--- config.mk ---
export PLATFORM = ihp-sg13g2
export DESIGN_NAME = mips_cpu_ctrl_fsm
export DESIGN_NICKNAME = d
export VERILOG_FILES = /design/src/rtl/mips_cpu_ctrl_fsm.sv
export SDC_FILE = /design/constraint.sdc
export NUM_CORES = 1
export LEC_CHECK = 0
export BUFFER_PORTS_ARGS = -buffer_cell sg13g2_buf_2
export CORE_ASPECT_RATIO = 0.75
export CORE_MARGIN = 20
export CORE_UTILIZATION = 40
export CTS_CLUSTER_DIAMETER = 150
export DETAILED_ROUTE_END_ITERATION = 10
export PLACE_DENSITY = 0.68
export SETUP_SLACK_MARGIN = 0.4
export SYNTH_ARGS = -nofsm -noshare
export SYNTH_HDL_FRONTEND = slang
export SYNTH_SLANG_ARGS = --single-unit
--- constraint.sdc ---
create_clock -name i_clk -period 2.2 [get_ports i_clk]
set_input_delay 0.22 -clock i_clk [delete_from_list [all_inputs] [get_ports i_clk]]
set_output_delay 0.22 -clock i_clk [all_outputs]
set_load 0.01 [all_outputs]
--- src/rtl/mips_cpu_ctrl_fsm.sv ---
// Multi-cycle MIPS control sequencer: fetch/decode/exec/mem/wb.
// Drives ALU op, operand selects and PC/memory/register strobes.
//
// Ports:
//   i_clk             rising-edge clock
//   i_rst_n           asynchronous active-low reset
//   i_mem_readdata    memory read data, loaded into IR at fetch completion
//   i_mem_waitrequest memory stall, current access held while high
//   i_alu_zero        ALU zero flag for the current cycle
//   o_instr           instruction register
//   o_alu_op          0 AND, 1 OR, 2 ADD, 3 SUB, 4 SLTU, 5 XOR
//   o_alu_src_a       0 PC, 1 rs
//   o_alu_src_b       0 rt, 1 const 4, 2 simm16, 3 zimm16
//   o_pc_write        PC load enable
//   o_pc_src          0 ALU, 1 branch target, 2 jump target, 3 rs
//   o_i_or_d          memory address select, 0 PC, 1 ALUOut
//   o_mem_read        memory read strobe
//   o_mem_write       memory write strobe
//   o_reg_write       register file write enable
//   o_reg_dst         0 rt, 1 rd
//   o_mem_to_reg      0 ALUOut, 1 memory data
//   o_active          high unless halted, idle or in reset

module mips_cpu_ctrl_fsm (
    input  logic        i_clk,
    input  logic        i_rst_n,
    input  logic [31:0] i_mem_readdata,
    input  logic        i_mem_waitrequest,
    input  logic        i_alu_zero,
    output logic [31:0] o_instr,
    output logic [3:0]  o_alu_op,
    output logic        o_alu_src_a,
    output logic [1:0]  o_alu_src_b,
    output logic        o_pc_write,
    output logic [1:0]  o_pc_src,
    output logic        o_i_or_d,
    output logic        o_mem_read,
    output logic        o_mem_write,
    output logic        o_reg_write,
    output logic        o_reg_dst,
    output logic        o_mem_to_reg,
    output logic        o_active
);

    typedef enum logic [2:0] {
        S_IDLE   = 3'd0,
        S_FETCH  = 3'd1,
        S_DECODE = 3'd2,
        S_EXEC   = 3'd3,
        S_MEM    = 3'd4,
        S_WB     = 3'd5,
        S_HALT   = 3'd6
    } state_t;

    localparam logic [5:0] OP_RTYPE = 6'h00;
    localparam logic [5:0] OP_J     = 6'h02;
    localparam logic [5:0] OP_BEQ   = 6'h04;
    localparam logic [5:0] OP_BNE   = 6'h05;
    localparam logic [5:0] OP_ADDIU = 6'h09;
    localparam logic [5:0] OP_SLTIU = 6'h0B;
    localparam logic [5:0] OP_ANDI  = 6'h0C;
    localparam logic [5:0] OP_ORI   = 6'h0D;
    localparam logic [5:0] OP_XORI  = 6'h0E;
    localparam logic [5:0] OP_LW    = 6'h23;
    localparam logic [5:0] OP_SW    = 6'h2B;

    localparam logic [5:0] FN_JR    = 6'h08;
    localparam logic [5:0] FN_ADDU  = 6'h21;
    localparam logic [5:0] FN_SUBU  = 6'h23;
    localparam logic [5:0] FN_AND   = 6'h24;
    localparam logic [5:0] FN_OR    = 6'h25;
    localparam logic [5:0] FN_XOR   = 6'h26;
    localparam logic [5:0] FN_SLTU  = 6'h2B;

    localparam logic [3:0] ALU_AND  = 4'd0;
    localparam logic [3:0] ALU_OR   = 4'd1;
    localparam logic [3:0] ALU_ADD  = 4'd2;
    localparam logic [3:0] ALU_SUB  = 4'd3;
    localparam logic [3:0] ALU_SLTU = 4'd4;
    localparam logic [3:0] ALU_XOR  = 4'd5;

    localparam logic [1:0] SRCB_RT   = 2'd0;
    localparam logic [1:0] SRCB_FOUR = 2'd1;
    localparam logic [1:0] SRCB_SIMM = 2'd2;
    localparam logic [1:0] SRCB_ZIMM = 2'd3;

    localparam logic [1:0] PCS_ALU  = 2'd0;
    localparam logic [1:0] PCS_BR   = 2'd1;
    localparam logic [1:0] PCS_JMP  = 2'd2;
    localparam logic [1:0] PCS_RS   = 2'd3;

    state_t      r_state;
    state_t      w_next;
    logic [31:0] r_instr;

    logic [5:0]  w_opcode;
    logic [5:0]  w_funct;
    logic        w_is_r;
    logic        w_r_fn_ok;
    logic [3:0]  w_r_op;
    logic        w_i_ok;
    logic [3:0]  w_i_op;
    logic [1:0]  w_i_srcb;

    logic        w_r_alu;
    logic        w_jr;
    logic        w_i_alu;
    logic        w_lw;
    logic        w_sw;
    logic        w_beq;
    logic        w_bne;
    logic        w_j;
    logic        w_ir_load;

    assign w_opcode = r_instr[31:26];
    assign w_funct  = r_instr[5:0];
    assign w_is_r   = (w_opcode == OP_RTYPE);

    // R-type funct to ALU op
    always_comb begin
        w_r_fn_ok = 1'b1;
        w_r_op    = ALU_ADD;
        case (w_funct)
            FN_ADDU: w_r_op = ALU_ADD;
            FN_SUBU: w_r_op = ALU_SUB;
            FN_AND:  w_r_op = ALU_AND;
            FN_OR:   w_r_op = ALU_OR;
            FN_XOR:  w_r_op = ALU_XOR;
            FN_SLTU: w_r_op = ALU_SLTU;
            default: w_r_fn_ok = 1'b0;
        endcase
    end

    // I-type opcode to ALU op and immediate extension
    always_comb begin
        w_i_ok   = 1'b1;
        w_i_op   = ALU_ADD;
        w_i_srcb = SRCB_ZIMM;
        case (w_opcode)
            OP_ADDIU: begin
                w_i_op   = ALU_ADD;
                w_i_srcb = SRCB_SIMM;
            end
            OP_SLTIU: begin
                w_i_op   = ALU_SLTU;
                w_i_srcb = SRCB_SIMM;
            end
            OP_ANDI: w_i_op = ALU_AND;
            OP_ORI:  w_i_op = ALU_OR;
            OP_XORI: w_i_op = ALU_XOR;
            default: w_i_ok = 1'b0;
        endcase
    end

    assign w_r_alu = w_is_r && w_r_fn_ok;
    assign w_jr    = w_is_r && (w_funct == FN_JR);
    assign w_i_alu = w_i_ok;
    assign w_lw    = (w_opcode == OP_LW);
    assign w_sw    = (w_opcode == OP_SW);
    assign w_beq   = (w_opcode == OP_BEQ);
    assign w_bne   = (w_opcode == OP_BNE);
    assign w_j     = (w_opcode == OP_J);

    assign w_ir_load = (r_state == S_FETCH) && !i_mem_waitrequest;

    always_ff @(posedge i_clk or negedge i_rst_n) begin
        if (!i_rst_n) begin
            r_state <= S_IDLE;
            r_instr <= '0;
        end else begin
            r_state <= w_next;
            if (w_ir_load) begin
                r_instr <= i_mem_readdata;
            end
        end
    end

    assign o_instr = r_instr;

    // Outputs decode straight from state so that reset drops every
    // strobe immediately and branches see the same-cycle zero flag.
    always_comb begin
        w_next       = r_state;
        o_alu_op     = ALU_AND;
        o_alu_src_a  = 1'b0;
        o_alu_src_b  = SRCB_RT;
        o_pc_write   = 1'b0;
        o_pc_src     = PCS_ALU;
        o_i_or_d     = 1'b0;
        o_mem_read   = 1'b0;
        o_mem_write  = 1'b0;
        o_reg_write  = 1'b0;
        o_reg_dst    = 1'b0;
        o_mem_to_reg = 1'b0;
        o_active     = 1'b1;

        case (r_state)
            S_IDLE: begin
                o_active = 1'b0;
                w_next   = S_FETCH;
            end

            S_FETCH: begin
                o_mem_read = 1'b1;
                o_i_or_d   = 1'b0;
                if (!i_mem_waitrequest) begin
                    o_alu_src_a = 1'b0;
                    o_alu_src_b = SRCB_FOUR;
                    o_alu_op    = ALU_ADD;
                    o_pc_src    = PCS_ALU;
                    o_pc_write  = 1'b1;
                    w_next      = S_DECODE;
                end
            end

            S_DECODE: begin
                w_next = S_EXEC;
            end

            S_EXEC: begin
                w_next = S_FETCH;
                unique case (1'b1)
                    w_r_alu: begin
                        o_alu_op    = w_r_op;
                        o_alu_src_a = 1'b1;
                        o_alu_src_b = SRCB_RT;
                        w_next      = S_WB;
                    end
                    w_jr: begin
                        o_alu_op    = ALU_OR;
                        o_alu_src_a = 1'b1;
                        o_alu_src_b = SRCB_RT;
                        // A jump to address zero is the halt request
                        if (i_alu_zero) begin
                            w_next = S_HALT;
                        end else begin
                            o_pc_src   = PCS_RS;
                            o_pc_write = 1'b1;
                        end
                    end
                    w_i_alu: begin
                        o_alu_op    = w_i_op;
                        o_alu_src_a = 1'b1;
                        o_alu_src_b = w_i_srcb;
                        w_next      = S_WB;
                    end
                    (w_lw || w_sw): begin
                        o_alu_op    = ALU_ADD;
                        o_alu_src_a = 1'b1;
                        o_alu_src_b = SRCB_SIMM;
                        w_next      = S_MEM;
                    end
                    (w_beq || w_bne): begin
                        o_alu_op    = ALU_SUB;
                        o_alu_src_a = 1'b1;
                        o_alu_src_b = SRCB_RT;
                        o_pc_src    = PCS_BR;
                        o_pc_write  = w_beq ? i_alu_zero : !i_alu_zero;
                    end
                    w_j: begin
                        o_pc_src   = PCS_JMP;
                        o_pc_write = 1'b1;
                    end
                    default: begin
                        w_next = S_FETCH;
                    end
                endcase
            end

            S_MEM: begin
                o_i_or_d    = 1'b1;
                o_mem_read  = w_lw;
                o_mem_write = w_sw;
                if (!i_mem_waitrequest) begin
                    w_next = w_lw ? S_WB : S_FETCH;
                end
            end

            S_WB: begin
                o_reg_write  = 1'b1;
                o_reg_dst    = w_is_r;
                o_mem_to_reg = w_lw;
                w_next       = S_FETCH;
            end

            S_HALT: begin
                o_active = 1'b0;
                w_next   = S_HALT;
            end

            default: begin
                o_active = 1'b0;
                w_next   = S_IDLE;
            end
        endcase
    end

endmodule

# After elaboration in Yosys (flattened, before gate mapping)
# Index checks and enable logic that the tools add are counted.
# word_totals
ff_bits	35
latch_bits	0
mem_bits_rw	0
rom_bits	0
in_bits	36
out_inout_bits	49
wordCells	78
n_memories	0
# op_classes
n_addsub	0
mul	0
n_div	0
order_cmp	0
eq_ne	25
n_shift	0
n_mux	34
n_bitwise	0
n_reduce_logical	17
# op_table
operator	n
$eq 6x6->1 const B	8
$eq 6x4->1 const B	6
$pmux 4 s5	1
$pmux 3 s6	1
$mux 1	15
$pmux 3 s5	1
$reduce_or 5->1	3
$eq 6x3->1 const B	2
$mux 3	4
$pmux 3 s4	1
$eq 3x3->1 const B	3
$pmux 3 s3	1
$pmux 2 s2	2
$pmux 4 s2	1
$eq 3x2->1 const B	2
$eq 6x2->1 const B	1
$logic_not 6->1	1
$mux 2	3
$pmux 2 s3	1
$reduce_or 2->1	3
$reduce_or 6->1	1
$ne 2x2->1 const B	2
$pmux 1 s2	2
$eq 3x1->1 const B	1
other kinds (6)	10

# Longest topological paths before layout
# Gate-level depths: netlist of run 1.
# depth
ltp_word	7
ltp_mapped	6
ltp_nobuf	5

# Worst setup path after synthesis of run 1
# No wires, ideal clock.
# synth_path
path_kind	register to output
start	register r_instr[2] (netlist: o_instr[2])
end	output port o_pc_src[0]
arrival_ps	899
required_ps	1980
path_slack_ps	1081
stages_incl_launch_ff	7
n_path_buf	1
path_cell_list	dfrbpq_1 -> buf_8 -> nor4_2 -> and3_2 -> nand2b_1 -> o21ai_1 -> nor2b_1
# synth_between
elab_chain_len	4
# synth_lines
item	line_no	source
start: declaration	94	logic [31:0] r_instr;
start signal: assignment	173	r_instr <= i_mem_readdata;
$eq 6x4->1	156	assign w_jr = w_is_r && (w_funct == FN_JR);
$logic_and 1x1->1	156	
$pmux 2 s3	222	unique case (1'b1)
$mux 2	-	
end: declaration	35	output logic [1:0] o_pc_src,
# No other way between the ends.

# Worst setup path after layout of run 1
# layout_path
start	register r_instr[26] (netlist: o_instr[26])
end	output port o_mem_read
# layout_between
elab_chain_len	2
# layout_lines
item	line_no	source
$eq 6x6->1	158	assign w_lw = (w_opcode == OP_LW);
$pmux 1 s2	197	case (r_state)
end: declaration	37	output logic o_mem_read,
# No other way between the ends.

==> metrics.txt, run 1 <==
P&R area growth vs syn 25.52%; #FFs+latches synth 35; Seq/Total Area, Yosys roughly half; Synth cell types 35; max-fanout violation count 0; via/cell ratio around 5.5; period utilisation layout 72.75%; max-cap viol count 0; Main synth FF type dfrbpq_1; DP Worst Slack slightly above 800 ps; clock group share of total power 10.2%; Hold Crit Endpoint o_instr[27]; post-route minimum period around 1600 ps; antenna violations before repair 0; DRT Pass-1 Iters 4; initial core utilization between 40% and 50%; Worst Skew between 1 and 1.5 ps; slowest cell on the critical path dfrbpq_1; remaining antenna violation count 0; TritonCTS clock tree done; first-pass GRT wire length around 12,000 um; Clock Sinks 35; initial DRC count 32; cells after synthesis ~180; min-delay src i_mem_readdata[27]; area leader, netlist dfrbpq_1; CORE AREA between 8000 and 9000 sq um; Post-CTS Hold Buffers 0; Sw Pwr around 860 uW; endpoints failing setup 0; wire per inst between 20 and 30 um; Setup crit start kind flip-flop; die height roughly 120 um; GRT Overall Usage under 10%; WP data required ~2000 ps; area share of the largest cell type after synthesis 49.22%; Slew headroom a little over 90%; Fin. Hold Viols 0; CP most frequent cell buf_1; status finished clean; Critical Path End Type output pin; slew at the pin closest to its max-slew limit about 230 ps; Pleak around 0.26 uW; # H-tree levels 3; via count between 1.5k and 2k; r2r endpoint o_instr[31]; grt ovf 0; fill count approximately 470; crit path cell chain buf_1, buf_1, nand2_2, nor4_2, nor2b_1, a21oi_1, nor2_1, buf_2; Worst Hold Depth 2; I/O Buffers between 80 and 90; post_cts resized 0; Critical Path Max Stage Delay between 150 and 200 ps; register-to-register setup slack between 800 and 900 ps; # Taps 0; largest net degree at the start of global routing 9; die area about 18,000 sq um; final worst hold slack 193.6 ps; Placed Instance Area approximately 4200 sq um; WL final 7615 um; hpwl dp roughly 6400 um; number of post-CTS setup repair buffers 0; Cell Area, Synth 3484 sq um; Final Worst Setup Slack around 600 ps; Slew Viols, Final 0; routability cong. ~0.52; DRC violations left 0; insertion delay to the later sink of the worst-skew pair 210 ps; Pwr Total about 2900 uW; vias in the first global route between 1.5k and 2k; worst-path fanout max 8; share of layout cells above drive strength 1 36.59%; PD cells ~670 nW/um^2; mean post-synth cell area about 19 sq um; Syn Nets roughly 220; Inserted Clock Buffers 9; combinational share of power between 30 and 40%; worst vdd ir ~0.011 V; Final nets 320; clock buffer depth 2; Clk pin slew, worst setup/hold paths around 40 ps; maximum clock frequency approximately 0.62 GHz; WS Path Type reg -> out; clk root buf buf_4; Reg2Reg Depth 6; Seq pwr share 49.9%; WL Metal2 4073 um; final setup TNS 0 ps; worst min path class in -> reg; critical path arrival ~1400 ps; RSZ-0062 raised after global routing false; Area contributors post-synth dfrbpq_1, mux2_1, nor2b_1; Int Pwr 2061 uW; WL Metal4 around 3 um; die extent in x between 100 and 150 um; Top Ports 85; final cell area excluding filler cells 4373 sq um; Metal3 Wirelength between 3000 and 4000 um; Ys Warns 1; RR Startpoint r_state[0]; sw frac just under 30%; # rows 20; antenna cells 0
worst max-delay path, delay by kind of cell, from the launching register on:
| kind | cells | cell delay, ps |
|---|---|---|
| compound gates | 1 | 90 |
| buf+inv | 3 | 410 |
| simple gates | 4 | 470 |
| flops | 1 | 190 |
layer usage:
metal	part of all wire, %	GRT usage (%)
Metal2	53	14.68
Metal3	46	9.534
Metal4	0.039	0
Metal5	0	0
cell type report:
type | instances | area, sq um | share of cell area (%)
timing repair buffer | 102 | 890.9 | 20.37
inverter | 8 | 43.55 | 0.9959
tie | 1 | 7.258 | 0.1660
multi-input combinational | 127 | 1559 | 35.64
sequential | 35 | 1715 | 39.21
clock buffer | 9 | 130.6 | 2.988
clock inverter | 5 | 27.22 | 0.6224
placed cells by master (no fill, tap or decap), types with 2 or more instances in the layout:
cell	netlist	layout
buf_2	2	83
dfrbpq_1	35	35
mux2_1	32	32
buf_1	3	19
inv_1	8	13
nor2b_1	11	11
o21ai_1	11	11
nor2_1	10	10
a21oi_1	10	10
buf_4	5	9
nand2b_1	6	6
nand2_1	6	6
nand4_1	4	4
a22oi_1	4	4
and2_1	4	4
or2_1	3	3
nor4_2	3	3
nand3b_1	2	2
nand2_2	2	2
nor3_1	2	2
nand3_1	2	2
xor2_1	2	2
mux2_2	2	2
a221oi_1	2	2
power by group through the flow:
stage	clock network, uW	registers [uW]	logic (uW)
6_report	298	1460	1160
5_1_grt	331	1490	1280
4_1_cts	306	1470	1190
3_5_place_dp	0	1470	1180
3_3_place_gp	0	1460	1180
2_1_floorplan	0	1500	738
flip-flops by register name (all words and copies together) (netlist names):
name	cells
r_state	3
o_instr	32
synthesized netlist by cell type (3+ instances only):
master,n
a21oi_1,10
a22oi_1,4
and2_1,4
buf_1,3
buf_4,5
dfrbpq_1,35
inv_1,8
mux2_1,32
nand2_1,6
nand2b_1,6
nand4_1,4
nor2_1,10
nor2b_1,11
nor4_2,3
o21ai_1,11
or2_1,3
how the worst max path moves through the flow:
stage / from / end / slack [ps] / depth (start not counted)
final: o_instr[26] / o_mem_read / 600 / 8
after global routing: o_instr[26] / o_mem_read / 420 / 8
after CTS: o_instr[26] / o_alu_src_a / 580 / 8
after detailed placement: o_instr[26] / o_mem_read / 820 / 8
after global placement: r_state[0] / o_instr[26] / 850 / 6
after floorplan: o_instr[2] / o_pc_src[0] / 1080 / 6
logic make-up (layout without fill, tap and decap cells):
family | count (synthesis) | in the layout | share of synthesized area, %
AND/OR/NAND/NOR | 62 | 62 | 17.71
flip-flops | 35 | 35 | 49.22
multiplexers | 34 | 34 | 17.81
AO/OA/AOI/OAI | 28 | 28 | 7.965
buffers and inverters | 20 | 124 | 5.834
XOR/XNOR | 3 | 3 | 1.250
other | 1 | 1 | 0.2083
metrics by stage:
| step | instances | utilization (%) |
|---|---|---|
| floorplan | 183 | - |
| global placement | 273 | 51.85 |
| detailed placement | 273 | 51.85 |
| CTS | 287 | 53.79 |
| global route | 287 | 53.79 |
| finish | 287 | 53.79 |
Note: power is estimated with default switching activity, not from simulation.
==> inputs of run 2 (changes only) <==
==> constraint.sdc (replaced) <==
create_clock -name i_clk -period 1.6 [get_ports i_clk]
set_input_delay 0.16 -clock i_clk [delete_from_list [all_inputs] [get_ports i_clk]]
set_output_delay 0.16 -clock i_clk [all_outputs]
set_load 0.01 [all_outputs]
==> metrics.txt, run 2 (synthesis results as in run 1) <==
post-route minimum period about 1400 ps; worst min path class in -> reg; grt ovf 0; Clk pin slew, worst setup/hold paths ~40 ps; Slew headroom slightly above 90%; clock buffer depth 2; initial DRC count 132; GRT Overall Usage slightly above 6%; max-cap viol count 0; Top Ports between 80 and 90; via count about 1.8k; share of layout cells above drive strength 1 roughly two fifths; PD cells between 800 and 900 nW/um^2; critical path arrival approximately 1200 ps; slew at the pin closest to its max-slew limit ~220 ps; status finished clean; Reg area ~1700 sq um; clock group share of total power about a tenth; wire per inst about 25 um; area of the multi-input gates approximately 1600 sq um; initial core utilization 42.86%; Sw Pwr roughly 1300 uW; DRT Pass-1 Iters 4; Fin. Hold Viols 0; WL final roughly 8600 um; die extent in x between 100 and 150 um; period utilisation layout approximately 85%; Clock Sinks 35; remaining antenna violation count 0; # H-tree levels 3; routability cong. around 0.53; commonest non-fill, non-tap cell in the layout buf_2; WP data required 1440 ps; Inserted Clock Buffers 9; worst vdd ir slightly below 0.01 V; Pwr Total ~4400 uW; I/O Buffers 83; # Taps 0; vias in the first global route 1,811; register-to-register setup slack approximately 320 ps; hpwl dp 6339 um; via/cell ratio 5.339; antenna violations before repair 0; worst-path fanout max 5; combinational share of power about 45%; Seq pwr share 45.8%; die area about 18,000 sq um; Pleak ~0.23 uW; fill count around 450; max FFs per register 32; commonest non-fill, non-tap cells in the layout buf_2, buf_1, mux2_1; insertion delay to the later sink of the worst-skew pair approximately 220 ps; max-fanout violation count 0; DRC violations left 0; Slew Viols, Final 0; clk root buf buf_4; P&R area growth vs syn 42.08%; # rows 20; TritonCTS clock tree done; sw frac between 20 and 30%; Critical Path End Type output pin; CORE AREA 8129 sq um; antenna cells 0; Setup crit start kind flip-flop; WS Path Type reg -> out; final setup TNS 0 ps; Final nets 378; endpoints failing setup 0; maximum clock frequency roughly 0.74 GHz; Int Pwr about 3100 uW; RSZ-0062 raised after global routing true; first-pass GRT wire length ~12,000 um; largest net degree at the start of global routing 9; Worst Skew between 2 and 3 ps; die height roughly 120 um
-- run 2: worst max-delay path, cell delays in order (launching register included) --
cell and delay, ps:
dfrbpq_2 210, nor4_2 160, and3_2 190, nand2b_1 80
o21ai_1 110, nor2b_2 130, buf_2 90
-- run 2: per-layer routing --
layer,routed length [um],global-route usage (%),vias up
Metal1,-,-,982
Metal5,0,0,-
Metal4,145,0,0
Metal3,3724,10.19,29
Metal2,4734,15.22,831
-- run 2: timing repair --
action | CTS | global route
resized for setup | 27 | 12
pin swaps | 13 | 20
hold buffers | 0 | 0
hold endpoints to repair | 0 | 0
setup buffers | 25 | 32
endpoints found under the setup margin | 26 | 15
-- run 2: path summary, 6_finish.rpt --
check | start | cells past startpoint | to
max in group asynchronous | i_rst_n | 3 | r_state[1]
hold / removal | i_mem_readdata[5] | 2 | o_instr[5]
setup reg to reg | o_instr[26] | 11 | r_state[2]
setup / recovery | o_instr[5] | 6 | o_pc_src[0]
min in group asynchronous | i_rst_n | 1 | o_instr[25]
hold reg to reg | o_instr[22] | 1 | o_instr[22]
-- run 2: power by group through the flow --
| stage | clock [uW] | combinational (uW) | sequential [uW] |
|---|---|---|---|
| final | 415 | 1990 | 2030 |
| after global routing | 464 | 2160 | 2070 |
| after CTS | 425 | 1810 | 2040 |
| after detailed placement | 0 | 1600 | 2050 |
| after global placement | 0 | 1590 | 2040 |
| after floorplan | 0 | 1020 | 2060 |
-- run 2: layout make-up --
cell class,count,share of cell area [%]
Tie cell,1,0.1466
Multi-Input combinational cell,127,32.48
Clock inverter,5,0.5499
Inverter,8,0.8798
Timing Repair Buffer,160,28.30
Clock buffer,9,2.639
Sequential cell,35,35.01
-- run 2: through the flow --
stage               instance area, sq um  hold WS, ps  setup WS [ps]  utilization, %  instances
CTS                                 4674        118.1          265.7           57.50        313
global placement                    4231        307.9          351.5           52.05        274
detailed placement                  4231        310.0          337.0           52.05        274
global route                        4950        99.78          133.9           60.89        345
floorplan                           3484        257.0          541.1               -        183
finish                              4950        126.7          245.9           60.89        345
